--- src/rtl/fsbm_pkg.sv ---
// Shared types for the full-search block-matching controller.
// Latency: n/a (types and constants only).
// Backpressure: n/a.
// Contents: default SAD width, all-ones SAD sentinel, controller state enum,
//           and the candidate position record carried down the valid pipeline.
package fsbm_pkg;

  localparam int SAD_W = 12;
  localparam logic [SAD_W-1:0] SAD_MAX = '1;

  // Position fields are sized for windows up to 256x256; the controller
  // zero-extends its narrower counters into them.
  localparam int POS_W = 8;

  typedef enum logic [1:0] {
    IDLE  = 2'd0,
    SCAN  = 2'd1,
    DRAIN = 2'd2,
    DONE  = 2'd3
  } state_t;

  typedef struct packed {
    logic [POS_W-1:0] x;
    logic [POS_W-1:0] y;
  } pos_t;

endpackage

--- src/rtl/sad_min_tracker.sv ---
// Running minimum of PE sums with the position that produced it.
// Latency: best_* reflect a valid sample on the cycle after it is sampled.
// Backpressure: none; every valid sample is consumed on the edge it arrives.
// Ports: clk, rst_n (sync, active-low), clear (restart tracking), sample/pos/pe_sum
//        (one aligned PE result), best_sad/best_x/best_y (current minimum).
//        With SAD_EARLY_EXIT_EN: early_thresh in, thresh_hit out (sticky until clear).
module sad_min_tracker
  import fsbm_pkg::*;
#(
  parameter int SAD_W = fsbm_pkg::SAD_W,
  parameter int XW    = 4,
  parameter int YW    = 4
) (
  input  logic             clk,
  input  logic             rst_n,
  input  logic             clear,
  input  logic             sample,
  input  pos_t             pos,
  input  logic [SAD_W-1:0] pe_sum,
`ifdef SAD_EARLY_EXIT_EN
  input  logic [SAD_W-1:0] early_thresh,
  output logic             thresh_hit,
`endif
  output logic [SAD_W-1:0] best_sad,
  output logic [XW-1:0]    best_x,
  output logic [YW-1:0]    best_y
);

  logic             first_q;
  logic [SAD_W-1:0] sad_q;
  pos_t             pos_q;
  logic             take;

  // The first result is always taken so an all-ones SAD still records its
  // position; afterwards only a strictly smaller sum wins, so the earliest
  // raster position survives ties.
  assign take = sample && (first_q || (pe_sum < sad_q));

  always_ff @(posedge clk) begin
    if (!rst_n || clear) begin
      first_q <= 1'b1;
      sad_q   <= '1;
      pos_q   <= '0;
    end else if (take) begin
      first_q <= 1'b0;
      sad_q   <= pe_sum;
      pos_q   <= pos;
    end
  end

`ifdef SAD_EARLY_EXIT_EN
  logic hit_q;

  always_ff @(posedge clk) begin
    if (!rst_n || clear) begin
      hit_q <= 1'b0;
    end else if (take && (pe_sum <= early_thresh)) begin
      hit_q <= 1'b1;
    end
  end

  assign thresh_hit = hit_q;
`endif

  assign best_sad = sad_q;
  assign best_x   = XW'(pos_q.x);
  assign best_y   = YW'(pos_q.y);

  // Upper position bits are always zero for the configured window.
  logic unused_pos_bits;
  assign unused_pos_bits = ^{pos_q.x, pos_q.y};

endmodule

--- src/rtl/sad_search_ctrl.sv ---
// Sequences one raster full-search pass of a 4x4 SAD PE and keeps the best match.
// Latency: SEARCH_W*SEARCH_H + PE_LAT + 2 cycles start->done with cand_ready high.
// Backpressure: cand_ready low stalls issue indefinitely; position and cand_req hold.
// Ports: clk, rst_n (sync, active-low), start; cand_req/cand_ready/cand_x/cand_y
//        toward the window buffer; pe_enable/pe_sum to/from the PE; busy, done,
//        best_sad/best_x/best_y results.
// Optional macro SAD_EARLY_EXIT_EN adds early_thresh in / early_exit out: a new
// best at or below the threshold stops issuing and the pass drains early.
module sad_search_ctrl
  import fsbm_pkg::*;
#(
  parameter  int SEARCH_W = 16,
  parameter  int SEARCH_H = 16,
  parameter  int PE_LAT   = 2,
  parameter  int SAD_W    = fsbm_pkg::SAD_W,
  localparam int XW       = $clog2(SEARCH_W),
  localparam int YW       = $clog2(SEARCH_H)
) (
  input  logic             clk,
  input  logic             rst_n,
  input  logic             start,
  output logic             cand_req,
  input  logic             cand_ready,
  output logic [XW-1:0]    cand_x,
  output logic [YW-1:0]    cand_y,
  output logic             pe_enable,
  input  logic [SAD_W-1:0] pe_sum,
  output logic             busy,
  output logic             done,
`ifdef SAD_EARLY_EXIT_EN
  input  logic [SAD_W-1:0] early_thresh,
  output logic             early_exit,
`endif
  output logic [SAD_W-1:0] best_sad,
  output logic [XW-1:0]    best_x,
  output logic [YW-1:0]    best_y
);

  state_t        state, state_nxt;
  logic [XW-1:0] x_q;
  logic [YW-1:0] y_q;
  logic          accept;
  logic          fire;
  logic          last_pos;
  logic          stop_scan;

  // Stage i holds the fire issued i edges ago; stage PE_LAT lines up with
  // the edge on which the PE presents that candidate's sum.
  logic [PE_LAT:1] vld_pipe;
  pos_t            pos_pipe [1:PE_LAT];

`ifdef SAD_EARLY_EXIT_EN
  logic thresh_hit;
  logic early_q;
  assign stop_scan = thresh_hit;
`else
  assign stop_scan = 1'b0;
`endif

  assign accept    = (state == IDLE) && start;
  assign fire      = cand_req && cand_ready;
  assign pe_enable = fire;
  assign last_pos  = (x_q == XW'(SEARCH_W - 1)) && (y_q == YW'(SEARCH_H - 1));
  assign cand_x    = x_q;
  assign cand_y    = y_q;

  always_ff @(posedge clk) begin
    if (!rst_n) begin
      state <= IDLE;
    end else begin
      state <= state_nxt;
    end
  end

  always_comb begin
    state_nxt = state;
    cand_req  = 1'b0;
    busy      = 1'b0;
    done      = 1'b0;
    case (state)
      IDLE: begin
        if (start) state_nxt = SCAN;
      end
      SCAN: begin
        busy = 1'b1;
        // Once a threshold hit is registered no further candidate fires.
        cand_req = !stop_scan;
        if (stop_scan || (fire && last_pos)) state_nxt = DRAIN;
      end
      DRAIN: begin
        busy = 1'b1;
        if (vld_pipe == '0) state_nxt = DONE;
      end
      DONE: begin
        done      = 1'b1;
        state_nxt = IDLE;
      end
      default: state_nxt = IDLE;
    endcase
  end

  // Raster position counters; they wrap within range even after the final fire.
  always_ff @(posedge clk) begin
    if (!rst_n || accept) begin
      x_q <= '0;
      y_q <= '0;
    end else if (fire) begin
      if (x_q == XW'(SEARCH_W - 1)) begin
        x_q <= '0;
        y_q <= (y_q == YW'(SEARCH_H - 1)) ? '0 : y_q + YW'(1);
      end else begin
        x_q <= x_q + XW'(1);
      end
    end
  end

  always_ff @(posedge clk) begin
    if (!rst_n) begin
      vld_pipe <= '0;
    end else begin
      vld_pipe[1] <= fire;
      for (int i = 2; i <= PE_LAT; i++) begin
        vld_pipe[i] <= vld_pipe[i-1];
      end
    end
  end

  // Position payload needs no reset: it is only consumed under vld_pipe.
  always_ff @(posedge clk) begin
    pos_pipe[1] <= '{x: POS_W'(x_q), y: POS_W'(y_q)};
    for (int i = 2; i <= PE_LAT; i++) begin
      pos_pipe[i] <= pos_pipe[i-1];
    end
  end

`ifdef SAD_EARLY_EXIT_EN
  // Records that issuing was cut short; a hit arriving after the window was
  // fully issued does not count as an early exit.
  always_ff @(posedge clk) begin
    if (!rst_n || accept) begin
      early_q <= 1'b0;
    end else if ((state == SCAN) && thresh_hit) begin
      early_q <= 1'b1;
    end
  end

  assign early_exit = early_q && ((state == DONE) || (state == IDLE));
`endif

  sad_min_tracker #(
    .SAD_W (SAD_W),
    .XW    (XW),
    .YW    (YW)
  ) u_tracker (
    .clk          (clk),
    .rst_n        (rst_n),
    .clear        (accept),
    .sample       (vld_pipe[PE_LAT]),
    .pos          (pos_pipe[PE_LAT]),
    .pe_sum       (pe_sum),
`ifdef SAD_EARLY_EXIT_EN
    .early_thresh (early_thresh),
    .thresh_hit   (thresh_hit),
`endif
    .best_sad     (best_sad),
    .best_x       (best_x),
    .best_y       (best_y)
  );

endmodule

--- config.mk ---
export PLATFORM = asap7
export DESIGN_NAME = sad_search_ctrl
export DESIGN_NICKNAME = d
export VERILOG_FILES = /design/src/rtl/fsbm_pkg.sv /design/src/rtl/sad_min_tracker.sv /design/src/rtl/sad_search_ctrl.sv
export SDC_FILE = /design/constraint.sdc
export NUM_CORES = 1
export LEC_CHECK = 0
export BUFFER_PORTS_ARGS = -buffer_cell BUFx2_ASAP7_75t_R
export CORE_MARGIN = 1
export CORE_UTILIZATION = 29
export CORNER = BC
export DETAILED_ROUTE_END_ITERATION = 8
export GPL_TIMING_DRIVEN = 0
export HOLD_SLACK_MARGIN = 8.0
export PLACE_DENSITY = 0.46
export SYNTH_ARGS = -nofsm -noshare
export SYNTH_HDL_FRONTEND = slang
export SYNTH_SLANG_ARGS = --single-unit
--- constraint.sdc ---
# times in ps, capacitances in fF
create_clock -name clk -period 576 [get_ports clk]
set_input_delay 57.6 -clock clk [delete_from_list [all_inputs] [get_ports clk]]
set_output_delay 57.6 -clock clk [all_outputs]
set_load 2 [all_outputs]
# Word-level counts from Yosys, hierarchy flattened

Memory sizes are Yosys's and may differ from the RTL's. A register that Yosys moved wholly into a read port is not among the register bits.
Cells that the tools add are included.
W data, S select, Z words.

Logic and storage cells: 40
Input bits: 16
Memories kept: 1
Bits in writable memories: 32
Flip-flop bits (word level): 25
Output and inout bits: 32

Equality and inequality tests: 8
Magnitude comparators: 1
Multiplexer cells: 9
Add/subtract/negate cells: 2
Reduce and logical (&&, ||, !) cells: 13

Memories:

| memory   | words | width | rd ports | clocked after Yosys merged registers in | wr ports | RTL line              | text |
|---|---|---|---|---|---|---|---|
| pos_pipe | 2     | 16    | 2        | 1                                       | 2        | sad_search_ctrl.sv:50 | `pos_t pos_pipe [1:PE_LAT];` |

Operators with widths:

| operator              | number |
|---|---|
| $lt A12 B12 Y1        | 1 |
| $add A4 B1 Y4 const B | 2 |
| $eq A4 B4 Y1 const B  | 2 |
| $mux W4               | 2 |
| $pmux W2 S4           | 1 |
| $mux W2               | 3 |
| $ne A2 B2 Y1 const B  | 3 |
| $logic_and A1 B1 Y1   | 5 |
| $eq A2 B2 Y1 const B  | 2 |
| $logic_not A2 Y1      | 2 |
| $mux W1               | 3 |
| $reduce_and A3 Y1     | 1 |
| $eq A2 B1 Y1 const B  | 1 |
| $logic_or A1 B1 Y1    | 2 |
| $reduce_and A2 Y1     | 1 |
| $reduce_or A2 Y1      | 1 |
| $logic_not A1 Y1      | 1 |

# Longest topological paths before layout

Gate-level depths: netlist (run 1).

Word-level depth: 6
Gate-level depth with buffers: 7
Mapped depth without buffers: 6

# Cells and area by module

A second synthesis (run 1) with hierarchy kept.

Cell total of the unflattened synthesis: 245
Area, all modules: 31.493 um^2

Modules (own cells, without submodules):

| module          | area an instance (um^2) | times used | cells an instance | sequential area each (um^2) |
|---|---|---|---|---|
| sad_min_tracker | 17.496                  | 1          | 143               | 6.124 |
| sad_search_ctrl | 13.997                  | 1          | 102               | 8.165 |

# Worst setup path before layout (run 1)

Ideal clock, no wire load.

Path kind: input-to-reg
Start: in cand_ready
End: reg state[0]
Library setup time: 6.9 ps
Buffers on the path: 0
Arrival time: 219.1 ps
Required time: 569.1 ps
Slack: 350.0 ps
Cell stages on the path: 6
Path through: INVx1 -> OR4x1 -> OR5x1 -> OR4x1 -> OA211x2 -> OA21x2

Word-level cells in the longest chain between the ends: 4

Ends and longest elaborated chain:

| what                        | RTL line              | text |
|---|---|---|
| from (decl)                 | sad_search_ctrl.sv:23 | `input logic cand_ready,` |
| $logic_and A1 B1 Y1         | sad_search_ctrl.sv:61 | `assign fire = cand_req && cand_ready;` |
| $logic_and A1 B1 Y1         | sad_search_ctrl.sv:88 | `if (stop_scan \|\| (fire && last_pos)) state_nxt = DRAIN;` |
| $ne A2 B2 Y1 (no line)      | n/a                   |  |
| $reduce_and A3 Y1 (no line) | n/a                   |  |
| to (signal assigned)        | sad_search_ctrl.sv:71 | `state <= state_nxt;` |
| to (decl)                   | sad_search_ctrl.sv:39 | `state_t state, state_nxt;` |

No other way between the ends.
A chain may end at the register's enable or synchronous reset.

# Final worst setup path (run 1)

Start: reg state[1]
End: reg state[0]

Word-level cells in the longest chain between the ends: 6
Elaborated cells between the ends (all ways): 12
Those cells by class: 6 x eq/ne; 2 x mux; 4 x reduce/logical

Ends and longest elaborated chain:

| what                        | RTL line              | text |
|---|---|---|
| $eq A2 B1 Y1                | sad_search_ctrl.sv:80 | `case (state)` |
| $mux W1                     | sad_search_ctrl.sv:80 |  |
| $logic_and A1 B1 Y1         | sad_search_ctrl.sv:61 |  |
| $logic_and A1 B1 Y1         | sad_search_ctrl.sv:88 |  |
| $ne A2 B2 Y1 (no line)      | n/a                   |  |
| $reduce_and A3 Y1 (no line) | n/a                   |  |

Several ways; a longest one is shown, not always the timed one.

==> impl_results.md, run 1 <==
- Drt total wl: 554 um
- # nets final: 297
- Root Buffer: BUFx2
- Max Fclk: 4.334 GHz
- Flop-to-flop setup slack: 345 ps
- Slew HR: 0.8560
- Worst path cell trace: BUFx6f > INVx2 > OR4x1 > OR5x1 > OR4x1 > OA211x2 > OA21x2
- Hold Buf Count CTS: 0
- Unrepaired setup endpoints after global routing: no
- Vias per inst: 5.615
- Clk pwr share: 0.413
- Post-CTS Setup Bufs: 0
- Synth Cell Area: 29.76 um^2
- Largest net degree at the start of global routing: 16
- Outcome: finished clean
- Minimum clock period after layout: 230.7 ps
- Detailed Place HPWL: 408.3 um
- Number of global-route vias before repair: 1880
- Drt wl/cell: 1.556 um
- WHS: 27.34 ps
- Vias: 1999
- Worst endpoint required time: 621 ps
- DR WL M4: 37 um
- CTS Buf Count: 5
- WS Path Type: flip-flop to flip-flop
- Final Slew Violations: 0
- Synthesis-to-finish area growth: 23.17%
- Global-route wire length before repair: 889 um
- Maximum vdd drop: 0.002259 V
- Mapped Nets: 243
- DP Area: 35.34 um^2
- WL M2: 247 um
- Io pins: 48
- Syn Inst Count: 227
- Final worst-path cycle share: 0.4005
- Max-cap violations: 0
- P_int: 0.1970 mW
- Die area: 147.1 um^2
- Gpl congestion: 0.5169
- CP max FO: 7
- # placed instances: 348
- Clock sink count: 49
- Post-CTS sizing: 0
- Power per cell area: 6820 nW/um^2
- Proportion of layout cells with a drive suffix above 1: 0.4113
- Crit path buffers/inverters: 2
- Die width: 12.13 um
- Critical Path Max Stage Delay: 48 ps
- Syn Area/Cell: 0.1311 um^2
- Hold WC Path Type: flip-flop to flip-flop
- Setup TNS: 0 ps
- Initial Utilization: 0.2950
- CP Launch Type: flip-flop
- Chip height: 12.13 um
- Switch share: 0.2116
- Initial drt markers: 32
- FP Rows: 37
- Antenna Cells: 0
- CTS max path bufs: 2
- M3 wire length: 243 um
- Net Sw Power: 0.05290 mW
- Top cell by count, worst path: OR4x1
- Pwr Total: 0.2500 mW
- Pin slew with the least headroom to its limit: 46.08 ps
- Yosys reg bits: 49
- H-Tree Depth: 2
- DR pass1 iterations: 3
- CP max stage cell: OR5x1
- GRT Total Usage: 0.04773
- Fillcell total: 520
- IO buf count: 47
- Clock latency on the worst-skew pair: 43 ps
- Combinational share of power: 0.067
- Count of final hold-check violations: 0
- Area share of the largest cell type after synthesis: 0.4802
- Post-Layout Inst Area: 36.65 um^2
- Setup Viol. Count Final: 0
- DRC Markers: 0
- Yosys warning count: 1
- Top Layer Used: M5
- Post-route antenna net violation count: 0
- Worst Skew: 4.994 ps
- Congestion Overflow GR: 0
- Critical Path AT: 276 ps
- Yosys top cell by area: DFFHQNx1
- Post-synthesis cell type count: 23
- CP delay by family, top: simple AND/OR/NAND/NOR gates
- TritonCTS clock tree: built
- Placeable Area: 100.9 um^2
- Reg clk slew, reported paths: 32 ps
- Fin cells: 356
- P_leak: 24.33 nW
- Sequential power share: 0.520
- Top post-synthesis cells by area: DFFHQNx1, INVx1, NAND2x1
- Crit end category: flip-flop
- Register area share after synthesis: 0.4802
[flip-flops by register name (all words and copies together) (netlist names)]
signal and cells:
pos_pipe 16, u_tracker.best_sad 12, cand_x 4, cand_y 4
u_tracker.best_x 4, u_tracker.best_y 4, state 2, vld_pipe 2
u_tracker.first_q 1
[layer usage]
layer	vias up	GRT usage
M4	31	0.02123
M5	0	0.02084
M7	-	0
M2	1028	0.1089
M6	0	0
M1	847	-
M3	93	0.08543
[per-stage QoR]
step | setup slack (ps) | utilization
global route | 338.7 | 0.3633
CTS | 345.1 | 0.3633
floorplan | 350.0 | -
finish | 345.3 | 0.3633
detailed placement | 325.1 | 0.3503
global placement | 324.7 | 0.3503
[power groups by stage]
stage,Combinational (mW),Sequential (mW),Clock (mW)
floorplan,0.0108,0.135,0
global placement,0.0169,0.135,0
detailed placement,0.0169,0.135,0
CTS,0.0170,0.130,0.106
global route,0.0176,0.130,0.110
finish,0.0167,0.130,0.103
[worst register-to-register path, delay by kind of cell (launching register included)]
family          cells  stage delay (ps)
simple gates        3              122
buf+inv             2               24
compound gates      2               46
flops               1               43
[logic make-up after synthesis]
group,after synthesis,synth area share
adder cells (fa/ha/maj),2,0.008819
XOR/XNOR,7,0.03773
AND/OR/NAND/NOR,70,0.2141
AO/OA/AOI/OAI,46,0.1676
buffers and inverters,53,0.09162
flip-flops,49,0.4802
[final cells by class]
type / count / area, um^2 / area share
Sequential cell: 49 / 14.29 / 0.3898
Multi-Input combinational cell: 125 / 12.74 / 0.3477
Buffer: 11 / 0.8748 / 0.02387
Timing Repair Buffer: 47 / 3.426 / 0.09348
Tap cell: 74 / 2.158 / 0.05887
Inverter: 42 / 1.852 / 0.05052
Clock buffer: 8 / 1.312 / 0.03580
[path summary, 6_finish.rpt]
kind / start / endpoint / cells past startpoint
worst max register to register: state[1]$_SDFFE_PN0P_ / state[0]$_SDFFE_PN0P_ / 7
worst max-delay path: state[1]$_SDFFE_PN0P_ / state[0]$_SDFFE_PN0P_ / 7
worst min-delay path: pos_pipe[1][9]$_DFF_P_ / pos_pipe[2][9]$_DFF_P_ / 1
worst min register to register: pos_pipe[1][9]$_DFF_P_ / pos_pipe[2][9]$_DFF_P_ / 1
[Yosys cell counts]
cell type and number:
BUFx2 10, OR3x1 3, MAJx2 2, INVx1 41, OR4x1 14, XOR2x2 6
OA211x2 15, AO211x2 1, NOR2x1 11, OA21x2 13, AND3x1 9, AO21x1 12
OAI21x1 2, NAND2x1 20, OR2x2 4, AND4x1 1, OR5x1 1, XNOR2x2 1
AND2x2 7, INVx2 1, DFFHQNx1 49, BUFx6f 1, AO22x1 3
[cell usage in the layout, fill, tap and decap left out]
master,n
NAND2x1,20
MAJx2,2
BUFx6f,1
OA21x2,13
XOR2x2,6
BUFx24,2
AND2x2,7
OR2x2,4
OR4x1,14
AND4x1,1
NOR2x1,11
OR5x1,1
OA211x2,15
XNOR2x2,1
DFFHQNx1,49
BUFx2,63
INVx2,1
AO211x2,1
AO22x1,3
INVx1,41
OR3x1,3
OAI21x1,2
AO21x1,12
AND3x1,9
No activity file was read; power rests on OpenSTA's default activity.
==> run 2: changes to the inputs <==
Clock period 576 ps to 230 ps, I/O delays scaled along.
==> run 2 against run 1 <==
Critical path type unchanged. Utilization increased by 0.55 points. Die area unchanged. Critical path depth stayed put. Design area grew 1.5%. Largest cell class unchanged. Hold slack worse by 15 ps. Worst setup slack lost 340 ps. Fmax rose by 2.2%. First-iteration DRC count shrank 9.4%. Non-clock buffer count is 7 higher. Highest routed layer unchanged. Clock power grew to 2.5 times the previous value.
==> impl_results.md, run 2 (synthesized netlist as in run 1, its figures left out) <==
- Fillcell total: 513 (-1.3%)
- Clock sink count: 49 (unchanged)
- # nets final: 304 (+2.4%)
- Flop-to-flop setup slack: 4 ps (-341 ps)
- WHS: 12.24 ps (-15.10 ps)
- P_leak: 24.90 nW (+2.4%)
- DP Area: 35.34 um^2 (unchanged)
- Detailed Place HPWL: 408.3 um (unchanged)
- Number of global-route vias before repair: 1895 (+0.80%)
- Gpl congestion: 0.5169 (unchanged)
- Drt wl/cell: 1.551 um (-0.34%)
- Outcome: finished clean
- Antenna Cells: 0 (unchanged)
- Congestion Overflow GR: 0 (unchanged)
- GRT Total Usage: 0.04820 (+0.0004721)
- Origin of the worst setup path: u_tracker.best_sad[7]$_SDFFE_PP1P_
- Synthesis-to-finish area growth: 25.04%
- CP max FO: 10 (+3)
- Initial Utilization: 0.2950 (unchanged)
- Final Slew Violations: 0 (unchanged)
- Drt total wl: 563 um (+1.6%)
- Setup Viol. Count Final: 0 (unchanged)
- Max-cap violations: 0 (unchanged)
- Max Fclk: 4.430 GHz (+2.2%)
- Largest register FFs: 16 (unchanged)
- Final worst-path cycle share: 0.9815 (+0.5810)
- Worst Skew: 4.589 ps (-0.4050 ps)
- IO buf count: 47 (unchanged)
- CTS Buf Count: 5 (unchanged)
- WS Path Type: flip-flop to flip-flop
- Slew HR: 0.8578 (+0.001819)
- Setup TNS: 0 ps (unchanged)
- Crit end category: flip-flop
- Worst endpoint required time: 272 ps (-349 ps)
- TritonCTS clock tree: built
- DR pass1 iterations: 3 (unchanged)
- Vias per inst: 5.614 (about the same)
- Chip height: 12.13 um (unchanged)
- Count of final hold-check violations: 0 (unchanged)
- HP Start: pe_sum[6]
- Post-route antenna net violation count: 0 (unchanged)
- Initial drt markers: 29 (-9.4%)
- Placeable Area: 100.9 um^2 (unchanged)
- FF-to-FF Start: u_tracker.best_sad[7]$_SDFFE_PP1P_
- DR WL M4: 36 um (-2.7%)
- Root Buffer: BUFx2
- Io pins: 48 (unchanged)
- Commonest non-fill, non-tap cell in the layout: BUFx2
- Pin slew with the least headroom to its limit: 45.50 ps (-0.5822 ps)
- Post-Layout Inst Area: 37.21 um^2 (+1.5%)
- Largest net degree at the start of global routing: 16 (unchanged)
- Proportion of layout cells with a drive suffix above 1: 0.4291 (+0.01772)
- M3 wire length: 247 um (+1.6%)
- Die area: 147.1 um^2 (unchanged)
- Vias: 2038 (+2.0%)
- CP Launch Type: flip-flop
- Maximum vdd drop: 0.005658 V (+150%)
- Die width: 12.13 um (unchanged)
- Most frequent cells in the layout: BUFx2, DFFHQNx1, INVx1
- Critical Path AT: 268 ps (-8 ps)
- H-Tree Depth: 2 (unchanged)
- Util after Layout: 0.3688 (+0.005492)
- DRC Markers: 0 (unchanged)
- Reg clk slew, reported paths: 34 ps (about the same)
- Unrepaired setup endpoints after global routing: no
- Global-route wire length before repair: 900 um (+1.2%)
- WL M2: 253 um (+2.4%)
- CTS max path bufs: 2 (unchanged)
- Minimum clock period after layout: 225.7 ps (-4.967 ps)
- Hold WC Path Type: input port to flip-flop
- Top reg by flops: pos_pipe
- FP Rows: 37 (unchanged)
- Power per cell area: 16880 nW/um^2 (+150%)
- Clock latency on the worst-skew pair: 43 ps (about the same)
==> run 2: cell types whose count changed in the layout (fill, tap and decap cells not counted) <==
cell,change
BUFx2,+5
BUFx3,+2
OR4x1,-1
OR4x2,+1
==> run 2: worst max-delay path: stages, from the launching register on <==
cell and delay [ps]:
DFFHQNx1 54, XOR2x2 24, OA211x2 27, OA211x2 27
OA211x2 26, BUFx2 25, OR4x1 29, OA21x2 13
==> run 2: what timing repair did <==
item | CTS | global route
resized for setup | 0 | 1
setup buffers | 0 | 2
hold buffers | 4 | 1
hold endpoints to repair | 4 | 1
endpoints found under the setup margin | 1 | 1
cloned | 0 | 0
pin swaps | 1 | 3
==> run 2: final timing paths <==
check / end / cells past startpoint
setup / recovery: u_tracker.best_sad[0]$_SDFFE_PP1P_ / 7
hold / removal: u_tracker.best_sad[6]$_SDFFE_PP1P_ / 3
setup reg to reg: u_tracker.best_sad[0]$_SDFFE_PP1P_ / 7
hold reg to reg: pos_pipe[2][9]$_DFF_P_ / 1
==> run 2: report_power, final <==
group | switching [mW] | total, mW | internal, mW | leakage, nW
Clock | 0.108 | 0.259 | 0.151 | 1.17
Combinational | 0.0227 | 0.0439 | 0.0212 | 16.2
Sequential | 0.00277 | 0.325 | 0.323 | 7.54
==> run 2: per-layer routing <==
| metal | up-vias | track usage | share of wire |
|---|---|---|---|
| M7 | - | 0 | 0 |
| M6 | 0 | 0 | 0 |
| M5 | 0 | 0.02084 | 0.044 |
| M4 | 30 | 0.01989 | 0.064 |
| M3 | 96 | 0.08707 | 0.44 |
| M2 | 1051 | 0.1106 | 0.45 |
| M1 | 861 | - | - |
==> run 2: cell type report <==
cell class / instances / area, um^2 / area share
plain buffers: 11 / 0.8748 / 0.02351
clock buffers: 8 / 1.312 / 0.03527
inverters: 42 / 1.852 / 0.04976
multi-input cells: 125 / 12.76 / 0.3429
flip-flops and latches: 49 / 14.29 / 0.3840
well taps: 74 / 2.158 / 0.05799
repair buffers: 54 / 3.966 / 0.1066
==> run 2: stage by stage <==
| step | total power, mW | setup slack [ps] | cells |
|---|---|---|---|
| 6_report | 0.6280 | 4.258 | 363 |
| 2_1_floorplan | 0.3649 | 8.575 | 227 |
| 5_1_grt | 0.6465 | 0.01968 | 363 |
| 3_5_place_dp | 0.3805 | -4.192 | 348 |
| 3_3_place_gp | 0.3806 | -4.358 | 348 |
| 4_1_cts | 0.6347 | 2.968 | 360 |
==> run 3: changes to the inputs <==
--- a/config.mk
+++ b/config.mk
@@ -15,2 +15,3 @@
 export PLACE_DENSITY = 0.46
+export SLEW_MARGIN = 0
 export SYNTH_ARGS = -nofsm -noshare
==> constraint.sdc (replaced) <==
# times in ps, capacitances in fF
create_clock -name clk -period 230 [get_ports clk]
set_input_delay 0 -clock clk [delete_from_list [all_inputs] [get_ports clk]]
set_output_delay 0 -clock clk [all_outputs]
set_load 2 [all_outputs]
==> run 3 against run 2 <==
Sequential power hardly changed. Design area is 5.5% higher. Clock-buffer cell count stayed put. Critical endpoint unchanged. Clock skew is 0.30 ps higher. Worst setup slack worse by 0.37 ps. Die area stayed put.
==> impl_results.md, run 3 (synthesized netlist as in run 1, its figures left out) <==
- P_int: 0.5028 mW (+1.6%)
- Critical Path AT: 269 ps (about the same)
- Io pins: 48 (unchanged)
- Max Fclk: 4.423 GHz (-0.16%)
- Detailed Place HPWL: 408.3 um (unchanged)
- Post-route antenna net violation count: 0 (unchanged)
- Antenna Cells: 0 (unchanged)
- Hold WC Path Type: input port to flip-flop
- Number of global-route vias before repair: 2055 (+8.4%)
- Unrepaired setup endpoints after global routing: no
- Die area: 147.1 um^2 (unchanged)
- Clock latency on the worst-skew pair: 43 ps (about the same)
- CTS Buf Count: 5 (unchanged)
- Initial drt markers: 37 (+28%)
- Crit end category: flip-flop
- Worst Skew: 4.894 ps (+0.3043 ps)
- H-Tree Depth: 2 (unchanged)
- Final Slew Violations: 0 (unchanged)
- Top reg by flops: pos_pipe
- Clock sink count: 49 (unchanged)
- Util after Layout: 0.3891 (+0.02024)
- Count of final hold-check violations: 0 (unchanged)
- Outcome: finished clean
- Final worst-path cycle share: 0.9831 (+0.001590)
- Combinational share of power: 0.085 (+0.015)
- TritonCTS clock tree: built
- Maximum vdd drop: 0.005726 V (+1.2%)
- Proportion of layout cells with a drive suffix above 1: 0.4795 (+0.05043)
- Multi-input gate area: 12.76 um^2 (unchanged)
- Gpl congestion: 0.5169 (unchanged)
- DR pass1 iterations: 4 (+1)
- Synthesis-to-finish area growth: 31.90%
- Fin cells: 391 (+7.7%)
- FF/Latch Area: 14.29 um^2 (unchanged)
- Vias per inst: 5.488 (-2.2%)
- Pin slew with the least headroom to its limit: 45.94 ps (+0.4464 ps)
- Placeable Area: 100.9 um^2 (unchanged)
- Switch share: 0.2131 (+0.001234)
- CTS max path bufs: 2 (unchanged)
- Congestion Overflow GR: 0 (unchanged)
- WHS Path Cells: 5 (+2)
- Root Buffer: BUFx2
- Flop-to-flop setup slack: 4 ps (about the same)
- CP Launch Type: flip-flop
- Max-cap violations: 0 (unchanged)
- Final setup margin: 3.892 ps (-0.3656 ps)
- Largest register FFs: 16 (unchanged)
- CP max FO: 10 (unchanged)
- IO buf count: 47 (unchanged)
- Sequential power share: 0.509 (-0.009)
- Drt wl/cell: 1.501 um (-3.2%)
- Global-route wire length before repair: 957 um (+6.3%)
- Reg clk slew, reported paths: 34 ps (about the same)
- Chip height: 12.13 um (unchanged)
- Power per cell area: 16280 nW/um^2 (-3.5%)
- FP Rows: 37 (unchanged)
- Setup Viol. Count Final: 0 (unchanged)
- Vias: 2146 (+5.3%)
- Minimum clock period after layout: 226.1 ps (+0.3656 ps)
- GRT Total Usage: 0.05089 (+0.002691)
- R2r worst-path depth: 7 (unchanged)
- Largest net degree at the start of global routing: 16 (unchanged)
- DRC Markers: 0 (unchanged)
- Commonest non-fill, non-tap cell in the layout: BUFx2
- Most frequent cells in the layout: BUFx2, DFFHQNx1, INVx1
- # placed instances: 348 (unchanged)
- # nets final: 332 (+9.2%)
- Clk pwr share: 0.406 (-0.006)
- Place WS: -4.192 ps (unchanged)
- Slew HR: 0.8564 (-0.001395)
- WS Path Type: flip-flop to flip-flop
- Die width: 12.13 um (unchanged)
- P_leak: 26.13 nW (+4.9%)
- Initial Utilization: 0.2950 (unchanged)
- Fillcell total: 529 (+3.1%)
- Net Sw Power: 0.1362 mW (+2.3%)
- WHS: 12.64 ps (+0.4033 ps)
- Drt total wl: 587 um (+4.3%)
- Worst endpoint required time: 273 ps (about the same)
run 3: stage by stage:
step | total power, mW | area (um^2) | setup TNS [ps]
floorplan | 0.3649 | 29.76 | 0
global placement | 0.3806 | 35.34 | -4.358
detailed placement | 0.3805 | 35.34 | -4.192
CTS | 0.6454 | 39.06 | 0
global route | 0.6575 | 39.25 | 0
finish | 0.6390 | 39.25 | 0
run 3: power by group through the flow:
| stage | combinational, mW | sequential, mW | clock (mW) |
|---|---|---|---|
| 3_3_place_gp | 0.0424 | 0.338 | 0 |
| 3_5_place_dp | 0.0423 | 0.338 | 0 |
| 2_1_floorplan | 0.0271 | 0.338 | 0 |
| 4_1_cts | 0.0546 | 0.326 | 0.265 |
| 6_report | 0.0543 | 0.325 | 0.259 |
| 5_1_grt | 0.0571 | 0.326 | 0.274 |
run 3: cell type report:
class | count | share of cell area
repair buffers | 82 | 0.1530
inverters | 42 | 0.04718
multi-input cells | 125 | 0.3250
plain buffers | 11 | 0.02229
flip-flops and latches | 49 | 0.3640
well taps | 74 | 0.05498
clock buffers | 8 | 0.03343
run 3: repair_timing:
item                                   CTS  global route
endpoints found under the hold margin   19             0
resized for setup                        0             1
pin swaps                                1             3
setup endpoints to repair                1             1
setup buffers                            0             2
cloned                                   0             0
hold buffers                            33             0
run 3: routing by layer:
metal  GRT usage  wire [um]
M7             0          0
M6             0          0
M5       0.02140         27
M4       0.02069         36
M3       0.09572        264
M2        0.1131        259
run 3: critical path, stage by stage (launching register included):
cell and delay (ps):
DFFHQNx1 54, XOR2x2 24, OA211x2 27, OA211x2 27
OA211x2 26, BUFx2 25, OR4x1 29, OA21x2 14
run 3: path summary, 6_finish.rpt:
check,start,to
hold / removal,pe_sum[9],u_tracker.best_sad[9]$_SDFFE_PP1P_
setup reg to reg,u_tracker.best_sad[7]$_SDFFE_PP1P_,u_tracker.best_sad[0]$_SDFFE_PP1P_
setup / recovery,u_tracker.best_sad[7]$_SDFFE_PP1P_,u_tracker.best_sad[0]$_SDFFE_PP1P_
hold reg to reg,pos_pipe[1][9]$_DFF_P_,pos_pipe[2][9]$_DFF_P_
